**src/rtl/perceptron_scheduler.sv**
```systemverilog
// -----------------------------------------------------------------------------
// perceptron_scheduler
//   This block lets NUM_REQ feature-extraction front ends share one
//   combinational perceptron classifier.
//   A round-robin arbiter accepts one {edges, curves} sample at a time and
//   drives it onto the perceptron operand outputs. It holds the sample for
//   SETTLE_CYCLES cycles, captures the class, and then offers the class with
//   the requester id on a valid/ready result port.
//
// Ports
//   clk, rst               rising-edge clock, synchronous active-high reset
//   req_valid[NUM_REQ]     per-requester sample valid
//   req_ready[NUM_REQ]     one-hot grant, asserted only in IDLE
//   req_edges/req_curves   packed samples, slot i at [3i+2:3i] / [4i+3:4i]
//   pc_edges/pc_curves     registered operands to the shared perceptron
//   pc_out                 perceptron class output
//   res_valid/res_ready    result handshake
//   res_class/res_id       captured class and owning requester
//   res_oor                captured class above 9 (no class matched)
//   busy                   scheduler not idle
//
// Optional feature macro: SCHED_STATS_EN
//   When defined, stat_done[15:0] and stat_oor[15:0] count handed-off results.
//   stat_oor counts only results with res_oor set. Both counters saturate.
// -----------------------------------------------------------------------------
module perceptron_scheduler #(
    parameter int NUM_REQ       = 4,
    parameter int ID_W          = 2,
    parameter int SETTLE_CYCLES = 1
) (
    input  logic                 clk,
    input  logic                 rst,
    input  logic [NUM_REQ-1:0]   req_valid,
    output logic [NUM_REQ-1:0]   req_ready,
    input  logic [NUM_REQ*3-1:0] req_edges,
    input  logic [NUM_REQ*4-1:0] req_curves,
    output logic [2:0]           pc_edges,
    output logic [3:0]           pc_curves,
    input  logic [3:0]           pc_out,
    output logic                 res_valid,
    input  logic                 res_ready,
    output logic [3:0]           res_class,
    output logic [ID_W-1:0]      res_id,
    output logic                 res_oor,
    output logic                 busy
`ifdef SCHED_STATS_EN
    ,
    output logic [15:0]          stat_done,
    output logic [15:0]          stat_oor
`endif
);

    typedef enum logic [1:0] {
        ST_IDLE   = 2'd0,
        ST_SETTLE = 2'd1,
        ST_RESP   = 2'd2
    } state_t;

    // Any code above 9 means no class matched
    function automatic logic class_oor(input logic [3:0] c);
        return (c > 4'd9);
    endfunction

    state_t              r_state;
    logic [ID_W-1:0]     r_ptr;
    logic [3:0]          r_cnt;
    logic [2:0]          r_op_edges;
    logic [3:0]          r_op_curves;
    logic                r_res_valid;
    logic [3:0]          r_res_class;
    logic [ID_W-1:0]     r_res_id;
    logic                r_res_oor;
    logic                r_busy;

    logic [2:0]          w_e [NUM_REQ];
    logic [3:0]          w_c [NUM_REQ];
    logic                w_found;
    logic [ID_W-1:0]     w_gnt_idx;
    logic [NUM_REQ-1:0]  w_gnt_onehot;

    // Unpack the flat sample buses into per-requester slots
    for (genvar g = 0; g < NUM_REQ; g++) begin : g_unpack
        assign w_e[g] = req_edges[3*g+2:3*g];
        assign w_c[g] = req_curves[4*g+3:4*g];
    end

    // Round-robin search. The first loop covers indices above the pointer and
    // the second wraps around to 0..ptr, so the last winner has lowest priority.
    always_comb begin
        w_found   = 1'b0;
        w_gnt_idx = {ID_W{1'b0}};
        for (int j = 0; j < NUM_REQ; j++) begin
            if (!w_found && (j > int'(r_ptr)) && req_valid[ID_W'(j)]) begin
                w_found   = 1'b1;
                w_gnt_idx = ID_W'(j);
            end else begin
                w_found   = w_found;
            end
        end
        for (int j = 0; j < NUM_REQ; j++) begin
            if (!w_found && (j <= int'(r_ptr)) && req_valid[ID_W'(j)]) begin
                w_found   = 1'b1;
                w_gnt_idx = ID_W'(j);
            end else begin
                w_found   = w_found;
            end
        end
    end

    // Grant pulse. It is suppressed during reset so that no handshake appears
    // to complete while the FSM is being cleared.
    always_comb begin
        w_gnt_onehot = {{(NUM_REQ-1){1'b0}}, 1'b1} << w_gnt_idx;
        if ((r_state == ST_IDLE) && w_found && !rst) begin
            req_ready = w_gnt_onehot;
        end else begin
            req_ready = {NUM_REQ{1'b0}};
        end
    end

    // Scheduler FSM: accept, settle, capture, hand off
    always_ff @(posedge clk) begin
        if (rst) begin
            r_state     <= ST_IDLE;
            r_ptr       <= ID_W'(NUM_REQ - 1);
            r_cnt       <= 4'd0;
            r_op_edges  <= 3'd0;
            r_op_curves <= 4'd0;
            r_res_valid <= 1'b0;
            r_res_class <= 4'd0;
            r_res_id    <= {ID_W{1'b0}};
            r_res_oor   <= 1'b0;
            r_busy      <= 1'b0;
        end else begin
            case (r_state)
                ST_IDLE: begin
                    if (w_found) begin
                        r_op_edges  <= w_e[w_gnt_idx];
                        r_op_curves <= w_c[w_gnt_idx];
                        r_res_id    <= w_gnt_idx;
                        r_ptr       <= w_gnt_idx;
                        r_cnt       <= 4'(SETTLE_CYCLES);
                        r_busy      <= 1'b1;
                        r_state     <= ST_SETTLE;
                    end else begin
                        r_state     <= ST_IDLE;
                    end
                end
                ST_SETTLE: begin
                    // The capture happens on the last settle cycle, so any
                    // earlier pc_out glitches are ignored.
                    if (r_cnt == 4'd1) begin
                        r_res_class <= pc_out;
                        r_res_oor   <= class_oor(pc_out);
                        r_res_valid <= 1'b1;
                        r_cnt       <= 4'd0;
                        r_state     <= ST_RESP;
                    end else begin
                        r_cnt       <= r_cnt - 4'd1;
                    end
                end
                ST_RESP: begin
                    if (res_ready) begin
                        r_res_valid <= 1'b0;
                        r_busy      <= 1'b0;
                        r_state     <= ST_IDLE;
                    end else begin
                        r_state     <= ST_RESP;
                    end
                end
                default: begin
                    r_res_valid <= 1'b0;
                    r_busy      <= 1'b0;
                    r_state     <= ST_IDLE;
                end
            endcase
        end
    end

    assign pc_edges  = r_op_edges;
    assign pc_curves = r_op_curves;
    assign res_valid = r_res_valid;
    assign res_class = r_res_class;
    assign res_id    = r_res_id;
    assign res_oor   = r_res_oor;
    assign busy      = r_busy;

`ifdef SCHED_STATS_EN
    function automatic logic [15:0] sat_inc(input logic [15:0] v);
        if (v == 16'hFFFF) begin
            return v;
        end else begin
            return v + 16'd1;
        end
    endfunction

    logic        w_res_hs;
    logic [15:0] r_stat_done;
    logic [15:0] r_stat_oor;

    assign w_res_hs = r_res_valid && res_ready && (r_state == ST_RESP);

    // Saturating hand-off counters
    always_ff @(posedge clk) begin
        if (rst) begin
            r_stat_done <= 16'd0;
            r_stat_oor  <= 16'd0;
        end else if (w_res_hs) begin
            r_stat_done <= sat_inc(r_stat_done);
            if (r_res_oor) begin
                r_stat_oor <= sat_inc(r_stat_oor);
            end
        end
    end

    assign stat_done = r_stat_done;
    assign stat_oor  = r_stat_oor;
`endif

endmodule

```
**config.mk**
```make
export PLATFORM = asap7
export DESIGN_NAME = perceptron_scheduler
export DESIGN_NICKNAME = d
export VERILOG_FILES = /design/src/rtl/perceptron_scheduler.sv
export SDC_FILE = /design/constraint.sdc
export NUM_CORES = 1
export LEC_CHECK = 0
export ABC_AREA = 1
export ABC_CLOCK_PERIOD_IN_PS = 230
export BUFFER_PORTS_ARGS = -buffer_cell BUFx2_ASAP7_75t_R
export CORE_MARGIN = 0.5
export CORE_UTILIZATION = 51
export CORNER = BC
export CTS_BUF_LIST = BUFx8_ASAP7_75t_R
export DETAILED_ROUTE_END_ITERATION = 10
export PLACE_DENSITY_LB_ADDON = 0.1
export SYNTH_ARGS = -nofsm -noshare
export SYNTH_HDL_FRONTEND = slang
export SYNTH_SLANG_ARGS = --single-unit
```
**constraint.sdc**
```tcl
# times in ps, capacitances in fF
create_clock -name clk -period 230 [get_ports clk]
set_clock_uncertainty 10 [all_clocks]
set_input_delay 11.5 -clock clk [delete_from_list [all_inputs] [get_ports clk]]
set_output_delay 11.5 -clock clk [all_outputs]
set_load 2 [all_outputs]
```
# Yosys cells after proc, flatten, opt, wreduce, memory -nomap -nowiden
# Index checks and enable logic that the tools add are counted.
totals:
  register_bits: 24
  latchBits: 0
  ram_bits: 0
  mem_bits_ro: 0
  out_inout_bits: 20
  memories: 0
op_classes:
  add_sub_neg: 1
  mul: 0
  div_mod_pow: 0
  magnitude_cmp: 4
  eq_ne: 6
  shift: 1
  muxes: 25
  bitwise_logic: 3
  n_reduce_logical: 16
ops:
  columns: ["cell", "count"]
  rows:
  - ["2-to-1 mux 4 bit", 5]
  - ["2-to-1 mux 1 bit", 9]
  - ["binary-select mux 4 bit (select 2 bit)", 1]
  - ["one-hot mux 4 bit (2 select lines)", 1]
  - ["binary-select mux 3 bit (select 2 bit)", 1]
  - ["logical AND 1 bit", 6]
  - ["2-to-1 mux 2 bit", 3]
  - ["2-to-1 mux 3 bit", 2]
  - ["inequality test 2 bit (second input constant)", 3]
  - ["one-hot mux 1 bit (3 select lines)", 2]
  - ["one-hot mux 2 bit (3 select lines)", 1]
  - ["AND reduction 2 bit", 3]
  - ["AND reduction 3 bit", 2]
  - ["== test 4 x 1 -> 1 bit (second input constant)", 1]
  - ["greater-than comparator 4 bit (second input constant)", 1]
  - ["left shift 1 x 2 -> 4 bit (first input constant)", 1]
  - ["subtractor 4 x 1 -> 4 bit (second input constant)", 1]
  - ["greater-or-equal comparator 3 bit (second input constant)", 1]
  - ["zero test 1 bit", 3]
  - ["inverter 2 -> 3 bit", 1]
  - ["== test 2 x 1 -> 1 bit (second input constant)", 1]
  - ["== test 2 bit (second input constant)", 1]
  - ["greater-than comparator 1 x 2 -> 1 bit (first input constant)", 1]
  - ["less-or-equal comparator 1 x 2 -> 1 bit (first input constant)", 1]
  - ["other kinds (3)", 4]

# Depth between registers and ports, before layout
# Gate-level depths: netlist of run 1.
depth:
  depth_word: 14
  depth_mapped: 7

# Worst setup path before layout of run 1
# No wires, ideal clock.
synth_timing:
  path_type: "register to register"
  from: "register r_state[0]"
  to: "register r_cnt[2]"
  arrival_time_ps: 149.3
  required_ps: 204.9
  setup_slack_ps: 55.6
  path_stages_with_launch: 6
  n_path_buf: 1
  period_less_slack_ps: 174.4
  cell_sequence: "DFFHQNx1 > NAND2x2 > NOR2x2 > BUFx6f > AOI211x1 > OA21x2"
synth_between:
  elab_chain_cells: 3
synth_rtl:
  columns: ["element", "line", "source"]
  rows:
  - ["start: declaration", "64", "state_t r_state;"]
  - ["start signal: assignment", "124", "r_state <= ST_IDLE;"]
  - ["start signal: assignment", "144", "r_state <= ST_SETTLE;"]
  - ["start signal: assignment", "146", "r_state <= ST_IDLE;"]
  - ["== test 2 x 1 -> 1 bit or zero test 2 bit (tied branches)", "135", "case (r_state)"]
  - ["nonzero test 2 bit (no source line) or inequality test 2 bit (tied branches)", null, null]
  - ["AND reduction 2 bit (no source line)", null, null]
  - ["end signal: assignment", "142", "r_cnt <= 4'(SETTLE_CYCLES);"]
  - ["end signal: assignment", "159", "r_cnt <= r_cnt - 4'd1;"]
  - ["end: declaration", "66", "logic [3:0] r_cnt;"]
# Several ways; a longest one is shown, not always the timed one.
# A chain may end at the register's enable or synchronous reset.

# Final worst setup path of run 1
layout_timing:
  from: "register r_state[0]"
  to: "output port req_ready[1]"
layout_between:
  elab_chain_cells: 4
layout_rtl:
  columns: ["element", "line", "source"]
  rows:
  - ["zero test 2 bit", "114", "if ((r_state == ST_IDLE) && w_found && !rst) begin"]
  - ["logical AND 1 bit (2 in series)", "114", null]
  - ["2-to-1 mux 4 bit", "114", null]
  - ["end: declaration", "34", "output logic [NUM_REQ-1:0] req_ready,"]
# Every way passes these cells.

==> load_flow_metrics.sql, run 1 <==
INSERT INTO impl_metrics (metric_group, metric, value, unit) VALUES
('final_layout', 'final_core_util', '72.7', '%'),
('timing', 'maxSlewViolCount', '0', ''),
('critical_path', 'cp-end-kind', 'output port', ''),
('global_route', 'largest_net_degree_at_the_start_of_global_routing', '13', ''),
('cts', 'tritoncts_sink_count', '23', ''),
('global_route', 'grt.overflow.total', '0', ''),
('timing', 'setup_tns', '0', 'ps'),
('timing', 'grt_setup_unrepaired', 'no', ''),
('detailed_routing', 'dr.first_iter.drc_count', '7', ''),
('place', 'detailedPlacementHpwl', '222', 'um'),
('yosys', 'synth_cell_type_count', '22', ''),
('timing', 'timing_hold_violations_final', '0', ''),
('cts', 'clk_transition_reported_paths', '13', 'ps'),
('detailed_routing', 'firstDrtPassIters', '2', ''),
('worst_hold_path', 'timing.hold.worst.start', 'res_ready', ''),
('cts', 'cts-buffers-inserted', '3', ''),
('yosys', 'synthesis.instances', '144', ''),
('timing', 'fmax', '5080', 'MHz'),
('cts', 'tritoncts_clock_tree', 'built', ''),
('yosys', 'synth-seq-area-share', '36.4', '%'),
('floorplan', 'floorplan.die.height', '7.01', 'um'),
('place', 'dp_worst_setup_slack', '37.5', 'ps'),
('yosys', 'ys.warnings.count', '1', ''),
('place', 'post_dp_cell_area', '22.1', 'um2'),
('critical_path', 'timing.critical_path.from_type', 'flop', ''),
('run', 'max-cap-violations', '0', ''),
('global_route', 'global_route_wire_length_before_repair', '567', 'um'),
('floorplan', 'floorplan.initialDensity', '52.2', '%'),
('worst_hold_path', 'whs_endpoint', 'busy$_SDFFE_PP0P_', ''),
('power', 'report.power.total', '519', 'uW'),
('outcome', 'run_status', 'completed', ''),
('worst_hold_path', 'timing.hold.worst_path_depth', '5', ''),
('detailed_routing', 'detail_route.vias_per_cell', '5.31', ''),
('global_route', 'groute.usage.overall', '8.97', '%'),
('timing', 'period_needed', '197', 'ps'),
('final_layout', 'antenna-diode-count', '0', ''),
('timing', 'timing.final.setup_violations', '0', ''),
('critical_path', 'critical_path.reg2reg.endpoint', 'pc_curves[3]$_SDFFE_PP0P_', ''),
('cts', 'h-tree-depth', '1', ''),
('floorplan', 'dieArea', '49.1', 'um2'),
('detailed_routing', 'drt_drc_violations_left', '0', ''),
('final_layout', 'final_nets', '265', ''),
('worst_hold_path', 'worst_hold_class', 'input port to flop', ''),
('yosys', 'synth_area_per_cell', '0.128', 'um2'),
('power', 'cellLeakagePower', '0.0146', 'uW'),
('final_layout', 'post_route_cells_drive_above_1_share', '46.2', '%'),
('timing', 'slew-limit-headroom', '83.5', '%'),
('floorplan', 'floorplan.core_area', '35.3', 'um2'),
('cts', 'cts-resized-gates', '0', ''),
('critical_path', 'worstRegToRegCells', '7', ''),
('place', 'gp_congestion', '0.500', ''),
('yosys', 'synth_seq_cells', '23', ''),
('floorplan', 'fp.dieW', '7.01', 'um'),
('critical_path', 'criticalPathCategory', 'flop to output port', ''),
('final_layout', 'final_area', '25.7', 'um2'),
('detailed_routing', 'wl_per_cell', '1.21', 'um'),
('floorplan', 'io-pin-count', '59', ''),
('floorplan', 'core.rowCount', '22', ''),
('timing', 'layout_setup_ws', '33.3', 'ps'),
('critical_path', 'worst-endpoint-arrival', '175', 'ps'),
('detailed_routing', 'final_antenna_net_count', '0', ''),
('critical_path', 'crit_fanout', '6', ''),
('critical_path', 'worst_ep_required_time', '209', 'ps'),
('final_layout', 'syn_to_final_growth', '39.3', '%'),
('critical_path', 'regToRegStartpoint', 'r_state[0]$_SDFFE_PP0P_', ''),
('cts', 'ctsLongestPathBuffers', '2', ''),
('timing', 'min_period_over_period', '85.5', '%'),
('timing', 'worstMarginPinSlew', '52.9', 'ps'),
('critical_path', 'worst-r2r-setup-slack', '39', 'ps'),
('yosys', 'mappedNetlistArea', '18.4', 'um2'),
('place', 'total_of_buffers_placed_on_input_and_output_ports', '39', ''),
('power', 'ir_drop', '6650', 'uV'),
('detailed_routing', 'detailroute.via_count', '1428', ''),
('detailed_routing', 'detail_route.wirelength', '325', 'um'),
('cts', 'cts.root.buffer_cell', 'BUFx8_ASAP7_75t_R', ''),
('cts', 'worstSkewPairLatency', '34', 'ps'),
('global_route', 'first_global_vias', '1455', ''),
('power', 'p_per_area', '20200', 'nW/um2');
## cell families (layout without fill, tap and decap cells)
kind of cell	count (synthesis)	after routing	share of synthesized area, %
AND/OR/NAND/NOR	47	47	27.7
AO/OA/AOI/OAI	42	42	25.9
buffers and inverters	31	110	9.74
flip-flops	23	23	36.4
other	1	3	0.238
## stage by stage
stage                     cells  hold slack, ps
after floorplan             146            3.53
after global placement      224            16.4
after detailed placement    224            17.1
after CTS                   269            2.99
after global routing        269            3.31
final                       269            2.51
## registers in the layout (all words and copies together), names as in the netlist
name and count:
busy 1, pc_curves 4, pc_edges 3, r_cnt 4, r_ptr 2, r_state 2
res_class 4, res_id 1, res_oor 1, res_valid 1
## critical path: stages (launching register included)
cell and delay [ps]:
DFFHQNx1_ASAP7_75t_R 56, NAND2x2_ASAP7_75t_R 20, NOR2x2_ASAP7_75t_R 17, NAND2x2_ASAP7_75t_R 16, NOR2x2_ASAP7_75t_R 11, BUFx2_ASAP7_75t_R 18
## synth_stat cells
cell type | count | share of area, %
DFFHQNx1_ASAP7_75t_R | 23 | 36
INVx1_ASAP7_75t_R | 23 | 5.5
AOI21x1_ASAP7_75t_R | 21 | 13
NAND2x1_ASAP7_75t_R | 14 | 6.7
NOR2x1_ASAP7_75t_R | 14 | 6.7
OAI21x1_ASAP7_75t_R | 9 | 5.7
NAND3x1_ASAP7_75t_R | 7 | 6.1
OA21x2_ASAP7_75t_R | 6 | 3.3
BUFx2_ASAP7_75t_R | 4 | 1.6
NAND2x2_ASAP7_75t_R | 4 | 3.2
AO21x1_ASAP7_75t_R | 3 | 1.4
BUFx6f_ASAP7_75t_R | 3 | 2.4
NOR2x2_ASAP7_75t_R | 3 | 2.4
AND2x2_ASAP7_75t_R | 2 | 0.95
AND3x1_ASAP7_75t_R | 1 | 0.48
AO21x2_ASAP7_75t_R | 1 | 0.55
AOI211x1_ASAP7_75t_R | 1 | 0.95
INVx2_ASAP7_75t_R | 1 | 0.32
NOR3x1_ASAP7_75t_R | 1 | 0.87
OA211x2_ASAP7_75t_R | 1 | 0.63
OR2x2_ASAP7_75t_R | 1 | 0.48
TIELOx1_ASAP7_75t_R | 1 | 0.24
## final cells by class
class	count	area, um2
well taps	44	1.28
repair buffers	82	6.04
clock inverters	1	0.0437
multi-input cells	89	9.87
flip-flops and latches	23	6.71
fillers	191	9.62
inverters	24	1.06
clock buffers	3	0.525
tie cells	3	0.131
## where the power goes
group,switching [uW],total [uW],internal [uW]
Clock,48.7,109,60.4
Sequential,21.2,210,189
Combinational,113,200,86.9
## layer usage
layer / vias up / wire length [um] / track usage [%]
M3: 62 / 169 / 19.2
M1: 611 / - / -
M4: 25 / 16 / 2.30
M7: - / 0 / 0
M2: 730 / 125 / 19.0
M5: 0 / 13 / 3.08
M6: 0 / 0 / 0
## how the worst max path moves through the flow
stage	from	to	slack, ps	cells after the start
2_1_floorplan	r_state[0]$_SDFFE_PP0P_	r_cnt[2]$_SDFFE_PP0P_	56	5
3_3_place_gp	r_state[0]$_SDFFE_PP0P_	req_ready[1]	38	5
3_5_place_dp	r_state[0]$_SDFFE_PP0P_	req_ready[1]	37	5
4_1_cts	r_state[0]$_SDFFE_PP0P_	req_ready[1]	34	5
5_1_grt	r_state[0]$_SDFFE_PP0P_	req_ready[1]	29	5
6_report	r_state[0]$_SDFFE_PP0P_	req_ready[1]	33	5
## timing repair
item | CTS | global route
setup buffers | 2 | 0
endpoints found under the setup margin | 1 | 0
hold buffers | 39 | 0
endpoints found under the hold margin | 15 | 0
## cells in the final DEF (no fill, tap or decap)
master and count:
AO21x1_ASAP7_75t_R 3, INVx2_ASAP7_75t_R 1, OA211x2_ASAP7_75t_R 1, AOI21x1_ASAP7_75t_R 21, AND3x1_ASAP7_75t_R 1, INVx1_ASAP7_75t_R 24, OR2x2_ASAP7_75t_R 1, AND2x2_ASAP7_75t_R 2
NAND3x1_ASAP7_75t_R 7, TIELOx1_ASAP7_75t_R 3, BUFx2_ASAP7_75t_R 78, BUFx8_ASAP7_75t_R 3, DFFHQNx1_ASAP7_75t_R 23, OA21x2_ASAP7_75t_R 6, NOR2x1_ASAP7_75t_R 14, NAND2x1_ASAP7_75t_R 14
AOI211x1_ASAP7_75t_R 1, NAND2x2_ASAP7_75t_R 4, BUFx3_ASAP7_75t_R 4, NOR2x2_ASAP7_75t_R 3, AO21x2_ASAP7_75t_R 1, OAI21x1_ASAP7_75t_R 9, NOR3x1_ASAP7_75t_R 1
Note: power is estimated with default switching activity, not from simulation.
==> run 2, diff against run 1 <==
--- a/config.mk
+++ b/config.mk
@@ -7,12 +7,12 @@
 export LEC_CHECK = 0
 export ABC_AREA = 1
 export ABC_CLOCK_PERIOD_IN_PS = 230
-export BUFFER_PORTS_ARGS = -buffer_cell BUFx2_ASAP7_75t_R
 export CORE_MARGIN = 0.5
-export CORE_UTILIZATION = 51
+export CORE_UTILIZATION = 55
 export CORNER = BC
 export CTS_BUF_LIST = BUFx8_ASAP7_75t_R
 export DETAILED_ROUTE_END_ITERATION = 10
+export DONT_BUFFER_PORTS = 1
 export PLACE_DENSITY_LB_ADDON = 0.1
 export SYNTH_ARGS = -nofsm -noshare
 export SYNTH_HDL_FRONTEND = slang
==> run 2 against run 1 <==
  * Fmax is 1.1% lower
  * Sequential share of layout area rose by 2.0 points
  * Sequential power hardly changed
  * Clock power hardly changed
  * Power is 1.8% lower
  * Die area decreased by 6.2%
  * Via count is 8.1% lower
  * Sequential cell count unchanged
  * Critical path depth rose by 3
  * Setup slack worse by 2.2 ps
  * Register-to-register slack got worse by 8 ps
  * Hold slack got worse by 1.0 ps
==> load_flow_metrics.sql, run 2 (synthesis results as in run 1) <==
INSERT INTO impl_metrics (metric_group, metric, value, unit) VALUES
('outcome', 'run_status', 'completed', ''),
('global_route', 'largest_net_degree_at_the_start_of_global_routing', '18', ''),
('timing', 'worstMarginPinSlew', '81.9', 'ps'),
('cts', 'worstSkewPairLatency', '34', 'ps'),
('timing', 'timing_hold_violations_final', '0', ''),
('power', 'internal_power', '330', 'uW'),
('final_layout', 'layout.cells.most_common', 'BUFx2_ASAP7_75t_R', ''),
('final_layout', 'n_fill_cell', '177', ''),
('detailed_routing', 'route.m4.wl', '20', 'um'),
('worst_hold_path', 'timing.hold.worst_path_depth', '2', ''),
('final_layout', 'final_nets', '241', ''),
('global_route', 'grt.overflow.total', '0', ''),
('final_layout', 'seqCellArea', '6.71', 'um2'),
('final_layout', 'multiInputGateArea', '9.87', 'um2'),
('floorplan', 'floorplan.core_area', '32.5', 'um2'),
('critical_path', 'crit_fanout', '5', ''),
('final_layout', 'post_route_cells_drive_above_1_share', '39.8', '%'),
('critical_path', 'worstRegToRegCells', '8', ''),
('worst_hold_path', 'timing.hold.worst.start', 'rst', ''),
('detailed_routing', 'm3_wire_len', '144', 'um'),
('cts', 'tritoncts_clock_tree', 'built', ''),
('critical_path', 'cp.buffers_inverters', '3', ''),
('floorplan', 'io-pin-count', '59', ''),
('floorplan', 'fp.dieW', '6.79', 'um'),
('critical_path', 'regToRegStartpoint', 'r_state[0]$_SDFFE_PP0P_', ''),
('detailed_routing', 'firstDrtPassIters', '2', ''),
('place', 'post_dp_cell_area', '19.3', 'um2'),
('detailed_routing', 'drt_drc_violations_left', '0', ''),
('critical_path', 'worst_ep_required_time', '251', 'ps'),
('critical_path', 'worst_path_largest_cell_delay', '44', 'ps'),
('cts', 'h-tree-depth', '1', ''),
('power', 'power.switching', '179', 'uW'),
('cts', 'ctsLongestPathBuffers', '2', ''),
('worst_hold_path', 'worst_hold_class', 'input port to flop', ''),
('timing', 'timing.final.setup_violations', '0', ''),
('critical_path', 'worst-r2r-setup-slack', '31', 'ps'),
('critical_path', 'critical-path-slowest-cell', 'DFFHQNx1_ASAP7_75t_R', ''),
('floorplan', 'floorplan.initialDensity', '56.7', '%'),
('critical_path', 'critical_path_cell_by_cell', 'BUFx3, AND2x2, NAND2x1, NOR2x1, AOI21x1, BUFx2, OAI21x1, BUFx2', ''),
('critical_path', 'dominant_cell_type_by_count_on_the_critical_path', 'BUFx2_ASAP7_75t_R', ''),
('global_route', 'global_route_wire_length_before_repair', '519', 'um'),
('power', 'swShare', '35.2', '%'),
('detailed_routing', 'final_antenna_net_count', '0', ''),
('floorplan', 'floorplan.die.height', '6.79', 'um'),
('critical_path', 'critical_path.reg2reg.endpoint', 'pc_curves[3]$_SDFFE_PP0P_', ''),
('power', 'p_per_area', '21400', 'nW/um2'),
('detailed_routing', 'detail_route.wirelength.m2', '113', 'um'),
('cts', 'cts.root.buffer_cell', 'BUFx8_ASAP7_75t_R', ''),
('critical_path', 'cp_top_family', 'simple AND/OR/NAND/NOR gates', ''),
('detailed_routing', 'dr.first_iter.drc_count', '22', ''),
('detailed_routing', 'detail_route.vias_per_cell', '5.40', ''),
('critical_path', 'cp-end-kind', 'flop', ''),
('timing', 'grt_setup_unrepaired', 'no', ''),
('final_layout', 'antenna-diode-count', '0', ''),
('power', 'pwr-share-comb', '38.0', '%'),
('final_layout', 'final_area', '23.8', 'um2'),
('critical_path', 'timing.critical_path.from_type', 'flop', ''),
('worst_hold_path', 'whs_endpoint', 'res_oor$_SDFFE_PP0P_', ''),
('timing', 'slew-limit-headroom', '74.4', '%'),
('place', 'gp_congestion', '0.504', ''),
('cts', 'cts-buffers-inserted', '3', ''),
('power', 'seq_power_share', '40.7', '%'),
('timing', 'min_period_over_period', '86.5', '%'),
('detailed_routing', 'detailroute.via_count', '1312', ''),
('cts', 'tritoncts_sink_count', '23', ''),
('global_route', 'first_global_vias', '1350', ''),
('power', 'clock_power_share', '21.3', '%'),
('run', 'max-cap-violations', '0', ''),
('power', 'ir_drop', '12500', 'uV'),
('cts', 'clk_transition_reported_paths', '12', 'ps'),
('place', 'total_of_buffers_placed_on_input_and_output_ports', '0', ''),
('floorplan', 'dieArea', '46.0', 'um2'),
('detailed_routing', 'detail_route.wirelength', '297', 'um'),
('critical_path', 'worst-endpoint-arrival', '220', 'ps'),
('power', 'cellLeakagePower', '0.0140', 'uW'),
('floorplan', 'core.rowCount', '21', ''),
('timing', 'fmax', '5030', 'MHz'),
('final_layout', 'syn_to_final_growth', '29.5', '%'),
('timing', 'setup_tns', '0', 'ps'),
('critical_path', 'criticalPathCategory', 'flop to flop', ''),
('place', 'detailedPlacementHpwl', '204', 'um'),
('detailed_routing', 'wl_per_cell', '1.22', 'um'),
('final_layout', 'mostFrequentLayoutCells', 'BUFx2_ASAP7_75t_R (55), INVx1_ASAP7_75t_R (24), DFFHQNx1_ASAP7_75t_R (23)', ''),
('timing', 'period_needed', '199', 'ps'),
('global_route', 'groute.usage.overall', '9.05', '%'),
('timing', 'maxSlewViolCount', '0', '');
-- run 2: layout make-up --
type,count,share of cell area (%)
clock inverter,1,0.183
multi-input combinational,89,41.4
inverter,24,4.46
clock buffer,3,2.20
timing repair buffer,58,17.9
tie,3,0.550
sequential,23,28.1
tap,42,5.14
-- run 2: power groups by stage --
stage               combinational (uW)  sequential [uW]  clock (uW)
floorplan                          148              213           0
global placement                   153              212           0
detailed placement                 154              213           0
CTS                                194              208         110
global route                       203              209         112
finish                             194              208         108
-- run 2: repair_timing --
item                                    in CTS  in global routing
gates resized for setup                      0                  0
hold buffers                                55                  0
setup buffers                                0                  0
endpoints found under the setup margin       0                  0
endpoints found under the hold margin       23                  0
-- run 2: how the worst max path moves through the flow --
stage / from / endpoint / slack [ps] / cells past startpoint
after floorplan: r_state[0]$_SDFFE_PP0P_ / r_cnt[2]$_SDFFE_PP0P_ / 56 / 5
after global placement: r_state[1]$_SDFFE_PP0P_ / r_cnt[2]$_SDFFE_PP0P_ / 53 / 5
after detailed placement: r_state[1]$_SDFFE_PP0P_ / r_cnt[2]$_SDFFE_PP0P_ / 52 / 5
after CTS: r_state[1]$_SDFFE_PP0P_ / pc_curves[1]$_SDFFE_PP0P_ / 31 / 8
after global routing: r_state[0]$_SDFFE_PP0P_ / pc_curves[3]$_SDFFE_PP0P_ / 25 / 8
final: r_state[0]$_SDFFE_PP0P_ / pc_curves[3]$_SDFFE_PP0P_ / 31 / 8
-- run 2: metrics by stage --
stage	hold WS (ps)	total power [uW]	utilization, %	worst slack [ps]	cells
after floorplan	3.53	361	-	55.6	146
after global placement	-1.82	365	59.3	52.8	184
after detailed placement	-2.05	367	59.3	51.6	184
after CTS	0.271	512	73.5	31.3	243
after global routing	2.39	525	73.5	25.1	243
final	1.49	510	73.5	31.1	243
-- run 2: routing by layer --
layer,track usage (%),part of all wire (%)
M7,0,0
M4,2.70,6.7
M5,3.30,6.1
M6,0,0
M2,20.3,38
M3,18.1,48
==> run 3, diff against run 2 <==
--- a/config.mk
+++ b/config.mk
@@ -6,9 +6,9 @@
 export NUM_CORES = 1
 export LEC_CHECK = 0
 export ABC_AREA = 1
-export ABC_CLOCK_PERIOD_IN_PS = 230
+export ABC_CLOCK_PERIOD_IN_PS = 170
 export CORE_MARGIN = 0.5
-export CORE_UTILIZATION = 55
+export CORE_UTILIZATION = 31
 export CORNER = BC
 export CTS_BUF_LIST = BUFx8_ASAP7_75t_R
 export DETAILED_ROUTE_END_ITERATION = 10
==> constraint.sdc (replaced) <==
# times in ps, capacitances in fF
create_clock -name clk -period 170 [get_ports clk]
set_clock_uncertainty 10 [all_clocks]
set_input_delay 8.5 -clock clk [delete_from_list [all_inputs] [get_ports clk]]
set_output_delay 8.5 -clock clk [all_outputs]
set_load 2 [all_outputs]
==> run 3 against run 2 <==
  * Wire length grew 11%
  * The flow now finishes with violations (negative hold slack)
  * Core utilization shrank 31 points
  * Cell area grew 3.3%
==> load_flow_metrics.sql, run 3 (synthesis results as in run 1) <==
INSERT INTO impl_metrics (metric_group, metric, value, unit) VALUES
('timing', 'worstMarginPinSlew', '42.1', 'ps'),
('cts', 'worstSkewPairLatency', '35', 'ps'),
('detailed_routing', 'detail_route.vias_per_cell', '5.11', ''),
('final_layout', 'post_route_cells_drive_above_1_share', '40.7', '%'),
('cts', 'cts.root.buffer_cell', 'BUFx8_ASAP7_75t_R', ''),
('floorplan', 'io-pin-count', '59', ''),
('floorplan', 'floorplan.core_area', '57.6', 'um2'),
('final_layout', 'seqCellArea', '6.74', 'um2'),
('power', 'p_per_area', '29300', 'nW/um2'),
('critical_path', 'worst-endpoint-arrival', '152', 'ps'),
('global_route', 'groute.usage.overall', '5.74', '%'),
('global_route', 'top_usage_layer', 'M2', ''),
('detailed_routing', 'firstDrtPassIters', '2', ''),
('outcome', 'run_status', 'finished with violations', ''),
('cts', 'cts-buffers-inserted', '3', ''),
('final_layout', 'mostFrequentLayoutCells', 'BUFx2_ASAP7_75t_R (31), INVx1_ASAP7_75t_R (24), BUFx3_ASAP7_75t_R (23)', ''),
('timing', 'grt_setup_unrepaired', 'yes', ''),
('detailed_routing', 'drt_drc_violations_left', '0', ''),
('cts', 'ctsLongestPathBuffers', '2', ''),
('place', 'total_of_buffers_placed_on_input_and_output_ports', '0', ''),
('global_route', 'first_global_vias', '1302', ''),
('floorplan', 'dieArea', '75.8', 'um2'),
('critical_path', 'criticalPathCategory', 'flop to output port', ''),
('final_layout', 'antenna-diode-count', '0', ''),
('global_route', 'grt.overflow.total', '0', ''),
('detailed_routing', 'detail_route.wirelength', '331', 'um'),
('detailed_routing', 'dr.first_iter.drc_count', '3', ''),
('cts', 'tritoncts_sink_count', '23', ''),
('timing', 'hold_ws', '-41.4', 'ps'),
('detailed_routing', 'wl_per_cell', '1.30', 'um'),
('global_route', 'global_route_wire_length_before_repair', '552', 'um'),
('floorplan', 'core.rowCount', '28', ''),
('final_layout', 'final_nets', '239', ''),
('critical_path', 'crit_fanout', '4', ''),
('global_route', 'groute.layer.m4.usage', '1.63', '%'),
('cts', 'clk_transition_reported_paths', '13', 'ps'),
('timing', 'slew-limit-headroom', '86.8', '%'),
('floorplan', 'fp.dieW', '8.71', 'um'),
('place', 'gp_congestion', '0.478', ''),
('global_route', 'largest_net_degree_at_the_start_of_global_routing', '18', ''),
('outcome', 'failed_checks', 'negative hold slack', ''),
('global_route', 'grt_util_m2', '12.6', '%'),
('timing', 'layout_setup_ws', '0.00296', 'ps'),
('timing', 'timing.final.setup_violations', '0', ''),
('place', 'detailedPlacementHpwl', '236', 'um'),
('final_layout', 'layout.cells.most_common', 'BUFx2_ASAP7_75t_R', ''),
('final_layout', 'syn_to_final_growth', '33.7', '%'),
('timing', 'timing_hold_violations_final', '13', ''),
('detailed_routing', 'final_antenna_net_count', '0', ''),
('power', 'cellLeakagePower', '0.0147', 'uW'),
('floorplan', 'floorplan.initialDensity', '32.0', '%'),
('timing', 'period_needed', '170', 'ps'),
('cts', 'h-tree-depth', '1', ''),
('cts', 'number_of_hold_repair_buffers_added_at_the_cts_stage', '33', ''),
('final_layout', 'multiInputGateArea', '9.93', 'um2'),
('place', 'dp_worst_setup_slack', '1.30', 'ps'),
('timing', 'maxSlewViolCount', '0', ''),
('cts', 'tritoncts_clock_tree', 'built', ''),
('global_route', 'global_route.usage.m3', '10.9', '%'),
('critical_path', 'worst_ep_required_time', '152', 'ps'),
('run', 'max-cap-violations', '0', ''),
('critical_path', 'cp-end-kind', 'output port', ''),
('final_layout', 'final_core_util', '42.8', '%'),
('timing', 'min_period_over_period', '100', '%'),
('power', 'ir_drop', '4900', 'uV'),
('final_layout', 'n_fill_cell', '319', ''),
('worst_hold_path', 'worst_hold_class', 'input port to flop', ''),
('timing', 'fmax', '5880', 'MHz'),
('floorplan', 'floorplan.die.height', '8.71', 'um'),
('detailed_routing', 'detailroute.via_count', '1304', ''),
('critical_path', 'timing.critical_path.from_type', 'flop', '');
==> run 3: worst max-delay path, stage by stage, from the launching register on <==
cell                  delay (ps)
DFFHQNx2_ASAP7_75t_R          46
NAND2x2_ASAP7_75t_R           15
NOR2x2_ASAP7_75t_R            16
NAND2x2_ASAP7_75t_R           15
NOR2x2_ASAP7_75t_R             9
BUFx3_ASAP7_75t_R             14
==> run 3: path summary, 6_finish.rpt <==
kind	slack (ps)	end	startpoint	depth (start not counted)
hold reg to reg	26	res_class[0]$_SDFFE_PP0P_	res_class[0]$_SDFFE_PP0P_	1
setup / recovery	0.003	req_ready[1]	r_state[0]$_SDFFE_PP0P_	5
setup reg to reg	4	pc_curves[0]$_SDFFE_PP0P_	r_state[0]$_SDFFE_PP0P_	8
hold / removal	-41	r_cnt[0]$_SDFFE_PP0P_	rst	1
==> run 3: cell type report <==
cell class,count,area share (%)
flip-flops and latches,23,27.4
multi-input cells,89,40.3
well taps,56,6.63
clock inverters,1,0.178
repair buffers,56,18.5
inverters,24,4.32
tie cells,3,0.533
clock buffers,3,2.13
==> run 3: power by group <==
part           switching (uW)  total [uW]  internal [uW]
registers                24.7         281            257
clock network            68.9         151           81.8
logic                     154         289            135
==> run 3: what timing repair did <==
| action | CTS | global route |
|---|---|---|
| setup endpoints to repair | 2 | 14 |
| setup buffers | 8 | 8 |
| gates resized for setup | 1 | 1 |
| hold endpoints to repair | 23 | 13 |
| pin swaps | 3 | 7 |
==> run 3: layer usage <==
| metal | wire length [um] | vias to the layer above | part of all wire, % |
|---|---|---|---|
| M1 | - | 559 | - |
| M2 | 136 | 653 | 41 |
| M3 | 154 | 61 | 47 |
| M4 | 20 | 31 | 6.0 |
| M5 | 19 | 0 | 5.7 |
| M6 | 0 | 0 | 0 |
| M7 | 0 | - | 0 |
==> run 3: per-stage QoR <==
step | total power [uW] | instances | hold WS [ps] | area, um2 | setup TNS [ps]
2_1_floorplan | 489 | 146 | 0.530 | 18.5 | 0
3_3_place_gp | 517 | 204 | -4.92 | 20.3 | 0
3_5_place_dp | 519 | 204 | -3.81 | 20.3 | 0
4_1_cts | 709 | 249 | -42.0 | 24.0 | -0.471
5_1_grt | 745 | 255 | -43.0 | 24.6 | -11.1
6_report | 721 | 255 | -41.4 | 24.6 | 0
